--- src/rtl/axis_pkt_source.sv ---
// Stream packet source: emits pkt_len beats of incrementing payload starting at seed,
// honours m_ready backpressure, then optionally idles ifg cycles before accepting a new start.
module axis_pkt_source #(
  parameter int DATA_WIDTH = 8,
  parameter int LEN_WIDTH  = 12,
  parameter int CNT_WIDTH  = 16
) (
  input  logic                  clk,
  input  logic                  resetn,
  input  logic                  start,
  input  logic [LEN_WIDTH-1:0]  pkt_len,
  input  logic [DATA_WIDTH-1:0] seed,
  input  logic [3:0]            ifg,
  output logic [DATA_WIDTH-1:0] m_data,
  output logic                  m_valid,
  output logic                  m_last,
  input  logic                  m_ready,
  output logic                  busy,
  output logic                  done,
  output logic                  len_err,
  output logic [CNT_WIDTH-1:0]  pkt_count
);

  // state | meaning
  // IDLE  | waiting for start, no beats
  // SEND  | m_valid high, streaming beats
  // GAP   | inter-frame idle, counting down ifg
  localparam logic [1:0] S_IDLE = 2'd0;
  localparam logic [1:0] S_SEND = 2'd1;
  localparam logic [1:0] S_GAP  = 2'd2;

  localparam logic [DATA_WIDTH-1:0] DATA_ONE = 1;
  localparam logic [LEN_WIDTH-1:0]  LEN_ONE  = 1;
  localparam logic [CNT_WIDTH-1:0]  CNT_ONE  = 1;

  logic [1:0]           state;
  logic [LEN_WIDTH-1:0] idx;
  logic [LEN_WIDTH-1:0] last_idx;
  logic [LEN_WIDTH-1:0] idx_nxt;
  logic [3:0]           ifg_q;
  logic [3:0]           gap_cnt;

  assign idx_nxt = idx + LEN_ONE;

  // m_data doubles as the payload accumulator, so the seed needs no separate copy
  always_ff @(posedge clk or negedge resetn) begin
    if (!resetn) begin
      state     <= S_IDLE;
      idx       <= '0;
      last_idx  <= '0;
      ifg_q     <= '0;
      gap_cnt   <= '0;
      m_data    <= '0;
      m_valid   <= 1'b0;
      m_last    <= 1'b0;
      busy      <= 1'b0;
      done      <= 1'b0;
      len_err   <= 1'b0;
      pkt_count <= '0;
    end else begin
      done    <= 1'b0;
      len_err <= 1'b0;
      case (state)
        S_IDLE: begin
          if (start) begin
            if (pkt_len != '0) begin
              idx      <= '0;
              last_idx <= pkt_len - LEN_ONE;
              ifg_q    <= ifg;
              m_data   <= seed;
              m_valid  <= 1'b1;
              m_last   <= (pkt_len == LEN_ONE);
              busy     <= 1'b1;
              state    <= S_SEND;
            end else begin
              len_err <= 1'b1;
            end
          end
        end
        S_SEND: begin
          if (m_ready) begin
            if (m_last) begin
              m_valid   <= 1'b0;
              m_last    <= 1'b0;
              done      <= 1'b1;
              pkt_count <= pkt_count + CNT_ONE;
              if (ifg_q == 4'd0) begin
                busy  <= 1'b0;
                state <= S_IDLE;
              end else begin
                gap_cnt <= ifg_q;
                state   <= S_GAP;
              end
            end else begin
              idx    <= idx_nxt;
              m_data <= m_data + DATA_ONE;
              m_last <= (idx_nxt == last_idx);
            end
          end
        end
        S_GAP: begin
          if (gap_cnt == 4'd1) begin
            busy  <= 1'b0;
            state <= S_IDLE;
          end else begin
            gap_cnt <= gap_cnt - 4'd1;
          end
        end
        default: begin
          m_valid <= 1'b0;
          m_last  <= 1'b0;
          busy    <= 1'b0;
          state   <= S_IDLE;
        end
      endcase
    end
  end

endmodule

--- config.mk ---
export PLATFORM = asap7
export DESIGN_NAME = axis_pkt_source
export DESIGN_NICKNAME = d
export VERILOG_FILES = /design/src/rtl/axis_pkt_source.sv
export SDC_FILE = /design/constraint.sdc
export NUM_CORES = 1
export LEC_CHECK = 0
export BUFFER_PORTS_ARGS = -buffer_cell BUFx2_ASAP7_75t_R
export CORE_MARGIN = 1.2
export CORE_UTILIZATION = 30
export CORNER = TC
export CTS_CLUSTER_DIAMETER = 40
export DETAILED_ROUTE_END_ITERATION = 7
export GPL_ROUTABILITY_DRIVEN = 0
export GPL_TIMING_DRIVEN = 0
export PLACE_DENSITY = 0.5
export SLEW_MARGIN = 0
export SYNTH_ARGS = -nofsm -noshare
export SYNTH_HDL_FRONTEND = slang
export SYNTH_SLANG_ARGS = --single-unit
export TNS_END_PERCENT = 100
--- constraint.sdc ---
# times in ps, capacitances in fF
create_clock -name clk -period 430 [get_ports clk]
set_input_delay 43 -clock clk [delete_from_list [all_inputs] [get_ports clk]]
set_output_delay 43 -clock clk [all_outputs]
set_load 5 [all_outputs]
==> results of run 1 <==
[logic make-up (layout without fill, tap and decap cells)]
kind of cell              after synthesis  after routing  share of synthesized area (%)
DFF                                    63             63                          43.62
xor gates and xnor gates               33             33                          9.747
other                                   1             63                        0.07989
buffers and inverters                  64            145                          6.418
and+or+nand+nor                       121            121                          20.37
AOI/OAI and AO/OA                     100            100                          19.76
[cell type report]
| cell class | instances | area, µm² |
|---|---|---|
| fill | 891 | 110.3 |
| multi-input combinational | 254 | 27.31 |
| sequential | 63 | 23.88 |
| timing repair buffer | 65 | 5.234 |
| tap | 98 | 2.858 |
| tie | 63 | 2.756 |
| inverter | 47 | 2.085 |
| clock buffer | 15 | 1.925 |
| buffer | 17 | 1.429 |
| clock inverter | 1 | 0.07290 |
[cell usage in the layout, fill, tap and decap left out, types with 2 or more instances in the layout]
master,instances
XNOR2x1,3
OA211x2,2
OA22x2,2
AND2x2,11
BUFx10,2
INVx3,2
OR2x2,9
AO32x1,5
AOI211x1,2
OAI21x1,20
OA21x2,17
AND4x1,7
BUFx6f,2
DFFASRHQNx1,63
NAND2x1,20
BUFx16f,2
AO21x1,34
BUFx2,76
AND3x1,20
NOR2x1,17
OR5x1,7
OAI22x1,2
AO22x1,3
OR3x1,17
TIEHIx1,63
XNOR2x2,26
AOI21x1,9
XOR2x2,4
OR4x1,10
BUFx4,9
INVx1,46
BUFx3,3
BUFx8,3
AOI22x1,3
[per-stage QoR]
step                      area (µm²)  utilization [%]  hold WS (ps)  total power, mW  setup slack, ps
after floorplan                57.46                -         21.84           0.7092            96.25
after global placement         64.40            36.20         60.56           0.7937            69.04
after detailed placement       64.40            36.20         60.79           0.7971            66.98
after CTS                      66.76            37.53         1.649           0.9445            67.23
after global routing           67.55            37.97         2.366           0.9778            58.16
final                          67.55            37.97         3.274           0.9379            66.82
[layer usage]
metal	GRT usage, %	routed length [µm]	vias to the layer above
M3	11.03	537	159
M4	2.130	71	42
M6	0	0	0
M1	-	-	1517
M5	1.594	35	2
M2	13.47	497	2185
M7	0	0	-
[worst paths after layout]
path | slack, ps | from | endpoint | cells past startpoint
setup / recovery | 67 | idx[0] | m_last | 8
min in group clk | 16 | seed[5] | m_data[5] | 4
max in group asynchronous | 326 | resetn | pkt_count[9] | 4
hold reg to reg | 60 | gap_cnt[3] | gap_cnt[3] | 1
hold / removal | 3 | resetn | last_idx[7] | 2
setup reg to reg | 67 | idx[0] | m_last | 8
[where the power goes]
part / internal [mW] / switching, mW
Clock: 0.0831 / 0.0628
Sequential: 0.251 / 0.0668
Combinational: 0.222 / 0.251
Total: 0.557 / 0.381
[timing repair]
| action | 4_1_cts | 5_1_grt |
|---|---|---|
| endpoints found under the hold margin | 5 | 17 |
| hold buffers | 5 | 2 |
| endpoints found under the setup margin | 0 | 0 |
| setup buffers | 0 | 0 |
[sequential cells by signal, summed over array words and instances, names as in the netlist]
register	count
last_idx	12
m_last	1
m_valid	1
done	1
len_err	1
gap_cnt	4
state	2
pkt_count	16
idx	12
busy	1
ifg_q	4
m_data	8
==> summary.txt, run 1 <==
Outcome
  • Status: complete, no violations

Worst setup path
  • Worst Path Required: between 400 and 500 ps
  • Setup CP Type: reg2reg
  • Worst stage delay on the critical path: 57 ps
  • Critical path cell sequence: BUFx2 > OR5x1 > BUFx2 > OR2x2 > XNOR2x2 > AND4x1 > AND5x1 > OA22x2
  • CP endpoint kind: register
  • Worst Setup Start Kind: register
  • Worst-path fanout max: 10
  • Critical Path Slowest Stage Cell: DFFASRHQNx1
  • Arr. time, crit path: between 400 and 500 ps
  • CP most frequent cell: BUFx2
  • CP Buf/Inv Count: 2
  • Top Family by Delay on Critical Path: simple AND/OR/NAND/NOR gates

Route
  • Number of iterations in the first detailed-routing pass: 4
  • DRT iter0 DRCs: 108
  • DRC errors left: 0
  • Wire length per cell: approximately 1.8 µm
  • Via count: roughly 3.9k
  • Via/cell ratio: about 6.3
  • Final ANT Viol Nets: 0
  • Post-detailed-routing wire length: 1143 µm

Clock tree
  • Skew-Pair Late Insertion Delay: between 60 and 70 ps
  • CTS Sinks: 63
  • H-tree depth: 3
  • Max Root-Sink Buffers: 2
  • TritonCTS buffer count: 9
  • # resized after CTS: 0
  • CTS tree: built
  • Clock Root Buffer: BUFx4
  • Clk slew on worst S/H paths: between 20 and 25 ps

Cells and area
  • Share of layout cells above drive strength 1: between 30% and 40%
  • Fin cells: slightly above 600
  • Layout area overhead: 23.38%
  • Antenna Cells: 0
  • # nets final: around 550

Timing
  • Sum of negative setup slack: 0 ps
  • Crit share post-route: between 80% and 90%
  • Fmax: roughly 2.8 GHz
  • Final Hold Violating Endpoints: 0
  • Clock skew: 3.722 ps
  • Least-Margin Pin Slew: 118.8 ps
  • Tmin final: between 300 and 400 ps
  • Pins Over Slew Limit: 0
  • RSZ-0062 raised after global routing: false
  • Final setup vio count: 0
  • Worst slew margin: between 60% and 70%

Yosys
  • Commonest cells in the netlist: 63 x DFFASRHQNx1, 46 x INVx1, 34 x AO21x1
  • Post-synthesis register bit count: 63
  • Synth cell types: 34
  • Most frequent cell after synthesis: DFFASRHQNx1
  • Ys Warns: 1
  • Register area share after synthesis: a little over two fifths
  • Gate Count Post-Synth: around 380
  • Area share of the leading cell type in the synthesized netlist: 43.62%
  • Synth area leader: DFFASRHQNx1
  • Mapped cell area: about 55 µm²
  • Top post-synthesis cells by area: DFFASRHQNx1 44%, XNOR2x2 7.6%, AO21x1 5.4%
  • Syn_area_per_cell: approximately 0.14 µm²
  • Async S/R FF share, synth: 100.0%
  • Synth Flop Type: DFFASRHQNx1

Global route
  • First-pass GRT wire length: 1839 µm
  • GRT Overall Usage: under 10%
  • Grt ovf: 0
  • Largest net degree at the start of global routing: 64
  • Vias in the first global route: 3657

Place
  • Placed Cells: 598
  • Port Buffer Count: between 50 and 60
  • HPWL Detailed: roughly 850 µm

Pwr
  • PD cells: around 14000 nW/µm²
  • Max VDD drop: 2344 µV
  • Leakage: about 45 nW

Die
  • Row cnt: just under 50
  • Die area: 253.1 µm²
  • Io pins: 57
  • Die X: approximately 16 µm
  • Starting Density: 30.78%
  • CORE AREA: roughly 180 µm²
  • Die H: roughly 16 µm

Worst hold path
  • Hold Path Class: in2async

Flow run
  • Max-capacitance violation count: 0
(Power assumes the default switching activity.)
==> run 2, diff against run 1 <==
==> constraint.sdc (replaced) <==
# times in ps, capacitances in fF
create_clock -name clk -period 352 [get_ports clk]
set_input_delay 35.2 -clock clk [delete_from_list [all_inputs] [get_ports clk]]
set_output_delay 35.2 -clock clk [all_outputs]
set_load 5 [all_outputs]
==> run 2 against run 1 <==
Combinational power grew 23%. Total power grew 23%. Largest power group unchanged. Clock power grew 22%. Non-clock buffer count grew 2. Clock-buffer cell count is the same. Design area grew 0.54%. First-iteration DRC count shrank 0.93%. Wire length is the same.
==> summary.txt, run 2 (synthesized netlist as in run 1, its figures left out) <==
Outcome
  • Status: complete, no violations

Timing
  • Pins Over Slew Limit: 0 (unchanged)
  • Final Hold Violating Endpoints: 0 (unchanged)
  • Least-Margin Pin Slew: 74.15 ps (-44.66 ps)
  • Crit share post-route: 97.61% (+13 points)
  • Sum of negative setup slack: 0 ps (unchanged)
  • Fmax: 2.910 GHz (+5.7%)
  • Worst slew margin: 76.83% (+14 points)
  • RSZ-0062 raised after global routing: false
  • Final setup vio count: 0 (unchanged)
  • Tmin final: 343.6 ps (-19.59 ps)
  • Clock skew: 3.697 ps (-0.02505 ps)
  • Hold slack: 7.675 ps (+4.401 ps)

Cells and area
  • Fin cells: 625 (+0.32%)
  • Largest regs: pkt_count: 16 flops, idx: 12 flops, last_idx: 12 flops
  • Antenna Cells: 0 (unchanged)
  • Post-route cell area: 67.91 µm² (+0.54%)
  • Max reg flops: 16 (unchanged)
  • Most frequent cells in the layout: 75 x BUFx2, 63 x DFFASRHQNx1, 63 x TIEHIx1
  • Largest Register: pkt_count
  • Commonest non-fill, non-tap cell in the layout: BUFx2
  • Layout area overhead: 24.05%
  • # nets final: 550 (+0.36%)
  • Share of layout cells above drive strength 1: 33.02% (+0.45 points)

Worst setup path
  • CP endpoint kind: register
  • Worst Setup Start Kind: register
  • Reg-to-Reg Start: idx[2]
  • Reg2Reg Setup Slack: 8 ps (-58 ps)
  • Arr. time, crit path: 389 ps (-20 ps)
  • Setup CP Type: reg2reg
  • Worst Path Required: 398 ps (-78 ps)
  • Worst-path fanout max: 10 (unchanged)
  • Critical Path Start: idx[2]

Clock tree
  • CTS Sinks: 63 (unchanged)
  • Clk slew on worst S/H paths: 21 ps (about the same)
  • Post-CTS Setup Inserts: 0 (unchanged)
  • Clock Root Buffer: BUFx4
  • TritonCTS buffer count: 9 (unchanged)
  • H-tree depth: 3 (unchanged)
  • CTS tree: built
  • Max Root-Sink Buffers: 2 (unchanged)
  • Skew-Pair Late Insertion Delay: 62 ps (about the same)

Route
  • Via count: 3904 (-0.026%)
  • Post-detailed-routing wire length: 1143 µm (unchanged)
  • Number of iterations in the first detailed-routing pass: 4 (unchanged)
  • Final ANT Viol Nets: 0 (unchanged)
  • DRT iter0 DRCs: 107 (-0.93%)
  • Via/cell ratio: 6.246 (-0.35%)
  • Wire length per cell: 1.829 µm (-0.32%)
  • DRC errors left: 0 (unchanged)

Die
  • Die H: 15.91 µm (unchanged)
  • CORE AREA: 177.9 µm² (unchanged)
  • Die area: 253.1 µm² (unchanged)
  • Io pins: 57 (unchanged)
  • Row cnt: 49 (unchanged)
  • Starting Density: 30.78% (unchanged)
  • Die X: 15.91 µm (unchanged)

Pwr
  • Max VDD drop: 2856 µV (+22%)
  • Final Power: 1.151 mW (+23%)
  • PD cells: 16950 nW/µm² (+22%)
  • Leakage: 45.31 nW (+1.6%)

Worst hold path
  • HP Start: seed[5]
  • Hold Path Class: in2reg

Place
  • Port Buffer Count: 56 (unchanged)
  • Placed Cells: 598 (unchanged)
  • Post-DP Area: 64.40 µm² (unchanged)
  • HPWL Detailed: 850.1 µm (unchanged)

Global route
  • Largest net degree at the start of global routing: 64 (unchanged)
  • Grt ovf: 0 (unchanged)
  • First-pass GRT wire length: 1842 µm (+0.16%)
  • Vias in the first global route: 3678 (+0.57%)
  • GRT Overall Usage: 5.779% (+0.0084 points)

Flow run
  • Max-capacitance violation count: 0 (unchanged)
## run 2: report_power, final
group	switching (mW)	internal [mW]	total, mW
Clock	0.0768	0.102	0.178
Combinational	0.309	0.275	0.584
Sequential	0.0820	0.307	0.389
Total	0.468	0.683	1.15
## run 2: stage by stage
step                setup slack (ps)  util (%)
floorplan                      18.25         -
global placement              -5.149     36.20
detailed placement            -6.539     36.20
CTS                            1.750     37.62
global route                  0.4303     38.18
finish                         8.407     38.18
## run 2: timing repair
item,in CTS,in global routing
hold endpoints to repair,6,16
hold buffers,6,3
gates resized for setup,3,4
setup endpoints to repair,10,1
cloned,0,0
## run 2: worst paths after layout
path | cells past startpoint | to
max in group asynchronous | 5 | pkt_count[9]
min | 4 | m_data[5]
max | 7 | m_last
min in group asynchronous | 4 | idx[8]
max reg2reg | 7 | m_last
min reg2reg | 1 | gap_cnt[3]
## run 2: critical path, cell delays in order (launching register included)
cell	delay, ps
DFFASRHQNx1	79
OR5x1	60
BUFx6f	27
OR3x1	39
XNOR2x2	33
AND2x2	20
AND5x1	44
OA22x2	24
## run 2: layer usage
| metal | global-route usage, % | vias to the layer above | wire length [µm] |
|---|---|---|---|
| M6 | 0 | 0 | 0 |
| M7 | 0 | - | 0 |
| M2 | 13.44 | 2205 | 498 |
| M1 | - | 1521 | - |
| M4 | 2.130 | 37 | 69 |
| M3 | 11.17 | 141 | 541 |
| M5 | 1.479 | 0 | 34 |
## run 2: area by class of cell
cell class / count / area [µm²]
Fill cell: 895 / 110.0
Multi-Input combinational cell: 254 / 27.37
Sequential cell: 63 / 23.88
Timing Repair Buffer: 67 / 5.380
Tap cell: 98 / 2.858
Tie cell: 63 / 2.756
Inverter: 47 / 2.085
Clock buffer: 15 / 1.925
Buffer: 17 / 1.589
Clock inverter: 1 / 0.07290
==> run 3, diff against run 2 <==
==> constraint.sdc (replaced) <==
# times in ps, capacitances in fF
create_clock -name clk -period 352 [get_ports clk]
set_input_delay 52.8 -clock clk [delete_from_list [all_inputs] [get_ports clk]]
set_output_delay 52.8 -clock clk [all_outputs]
set_load 5 [all_outputs]
==> run 3 against run 2 <==
Combinational power hardly changed. Clock power hardly changed. Via count is 0.72% lower. Worst hold slack better by 1.3 ps. Clock skew is 0.095 ps lower. Global-route usage hardly changed. First-iteration DRC count is 16% lower. Highest routed layer unchanged.
==> summary.txt, run 3 (synthesized netlist as in run 1, its figures left out) <==
Outcome
  • Status: complete, no violations

Worst setup path
  • Terminus of the critical flop-to-flop path: m_last
  • Worst-path fanout max: 10 (unchanged)
  • Worst Setup Start Kind: register
  • Reg-to-Reg Start: idx[2]
  • Worst Reg-to-Reg Cells: 7 (unchanged)
  • Reg2Reg Setup Slack: 9 ps (about the same)
  • Arr. time, crit path: 389 ps (about the same)
  • Setup CP Type: reg2reg
  • CP endpoint kind: register
  • Worst Path Required: 398 ps (about the same)

Timing
  • Clock skew: 3.603 ps (-0.09472 ps)
  • Pins Over Slew Limit: 0 (unchanged)
  • Worst slew margin: 72.84% (-4.0 points)
  • Least-Margin Pin Slew: 86.92 ps (+12.77 ps)
  • Fmax: 2.917 GHz (+0.22%)
  • Tmin final: 342.8 ps (-0.7620 ps)
  • Final Hold Violating Endpoints: 0 (unchanged)
  • Final setup vio count: 0 (unchanged)
  • Crit share post-route: 97.40% (-0.22 points)
  • RSZ-0062 raised after global routing: false

Worst hold path
  • Worst min-delay path endpoint: ifg_q[1]
  • Hold Path Class: in2reg
  • Hold depth: 2 (-2)
  • HP Start: ifg[1]

Die
  • Die X: 15.91 µm (unchanged)
  • Die H: 15.91 µm (unchanged)
  • Starting Density: 30.78% (unchanged)
  • Row cnt: 49 (unchanged)
  • Io pins: 57 (unchanged)
  • Die area: 253.1 µm² (unchanged)
  • CORE AREA: 177.9 µm² (unchanged)

Global route
  • GRT Overall Usage: 5.768% (-0.011 points)
  • Largest net degree at the start of global routing: 64 (unchanged)
  • Vias in the first global route: 3659 (-0.52%)
  • Grt ovf: 0 (unchanged)
  • First-pass GRT wire length: 1835 µm (-0.38%)

Cells and area
  • Max reg flops: 16 (unchanged)
  • Reg area: 23.88 µm² (unchanged)
  • Antenna Cells: 0 (unchanged)
  • Fin cells: 617 (-1.3%)
  • # nets final: 542 (-1.5%)
  • Share of layout cells above drive strength 1: 31.98% (-1.0 points)
  • Final Util: 37.85% (-0.33 points)
  • Multi-input combinational cell area: 27.37 µm² (unchanged)
  • Most frequent cells in the layout: 67 x BUFx2, 63 x DFFASRHQNx1, 63 x TIEHIx1
  • Fillers: 896 (+0.11%)
  • Largest Register: pkt_count
  • Commonest non-fill, non-tap cell in the layout: BUFx2
  • Largest regs: pkt_count: 16 flops, idx: 12 flops, last_idx: 12 flops
  • Layout area overhead: 22.98%

Pwr
  • Switching Fraction: 40.63% (about the same)
  • Internal: 0.6821 mW (-0.17%)
  • Sequential share of power: 33.9% (about the same)
  • P_sw: 0.4669 mW (-0.16%)
  • PD cells: 17070 nW/µm² (+0.70%)
  • Max VDD drop: 2858 µV (about the same)
  • Combinational share of power: 50.6% (about the same)
  • Clock Power Share: 15.5% (about the same)
  • Leakage: 44.76 nW (-1.2%)

Route
  • WL M2: 496 µm (-0.40%)
  • Top Layer Used: M5
  • M3 routed wirelength: 534 µm (-1.3%)
  • Via/cell ratio: 6.282 (+0.57%)
  • DRT iter0 DRCs: 90 (-16%)
  • M4 WL: 70 µm (+1.4%)
  • Via count: 3876 (-0.72%)
  • Number of iterations in the first detailed-routing pass: 4 (unchanged)
  • Final ANT Viol Nets: 0 (unchanged)
  • Wire length per cell: 1.848 µm (+1.0%)
  • Post-detailed-routing wire length: 1140 µm (-0.26%)
  • DRC errors left: 0 (unchanged)

Flow run
  • Max-capacitance violation count: 0 (unchanged)

Place
  • HPWL Detailed: 850.1 µm (unchanged)
  • Placed Cells: 598 (unchanged)
  • Port Buffer Count: 56 (unchanged)

Clock tree
  • Clock Root Buffer: BUFx4
  • Clk slew on worst S/H paths: 21 ps (about the same)
  • TritonCTS buffer count: 9 (unchanged)
  • H-tree depth: 3 (unchanged)
  • CTS Sinks: 63 (unchanged)
  • Max Root-Sink Buffers: 2 (unchanged)
  • Skew-Pair Late Insertion Delay: 62 ps (about the same)
  • CTS tree: built
==> run 3: cell count changes in the layout (fill, tap and decap cells not counted), sizes merged <==
cell / delta
BUF: -8
==> run 3: critical path, stage by stage (launching register included) <==
cell         delay, ps
DFFASRHQNx1         79
OR5x1               60
BUFx6f              27
OR3x1               39
XNOR2x2             33
AND2x2              20
AND5x1              44
OA22x2              24
==> run 3: what timing repair did <==
item	CTS	global route
hold buffers	0	1
hold endpoints to repair	0	16
setup buffers	0	0
setup endpoints to repair	10	1
gates resized for setup	3	4
==> run 3: power groups by stage <==
stage               clock network [mW]  logic [mW]  registers (mW)
global route                     0.189       0.613           0.396
detailed placement                   0       0.579           0.395
CTS                              0.183       0.583           0.390
finish                           0.178       0.582           0.389
floorplan                            0       0.485           0.381
global placement                     0       0.575           0.394
==> run 3: how the worst max path moves through the flow <==
stage | to | start | cells after the start
floorplan | m_last | idx[0] | 8
global placement | idx[6] | pkt_len[3] | 8
detailed placement | idx[8] | pkt_len[3] | 8
CTS | m_last | idx[1] | 8
global route | m_last | idx[3] | 7
finish | m_last | idx[2] | 7
==> run 3: area by class of cell <==
| cell class | count | share of cell area, % |
|---|---|---|
| Timing Repair Buffer | 59 | 7.124 |
| Tie cell | 63 | 4.093 |
| Multi-Input combinational cell | 254 | 40.65 |
| Sequential cell | 63 | 35.47 |
| Buffer | 17 | 2.360 |
| Inverter | 47 | 3.097 |
| Clock inverter | 1 | 0.1083 |
| Clock buffer | 15 | 2.858 |
| Tap cell | 98 | 4.244 |
==> run 3: per-stage QoR <==
stage / setup TNS (ps) / power [mW] / setup WS [ps] / instance area, µm² / hold slack (ps)
floorplan: 0 / 0.8663 / 18.25 / 57.46 / 31.64
global placement: -162.1 / 0.9696 / -18.76 / 64.40 / 60.56
detailed placement: -188.2 / 0.9738 / -20.82 / 64.40 / 60.79
CTS: 0 / 1.155 / 1.750 / 66.48 / 6.233
global route: 0 / 1.198 / 0.4303 / 67.33 / 3.464
finish: 0 / 1.149 / 9.169 / 67.33 / 9.012
==> run 3: metal layers <==
metal  up-vias  GRT usage (%)
M3         155          11.04
M7           -              0
M2        2177          13.42
M5           0          1.594
M1        1505              -
M6           0              0
M4          39          2.146
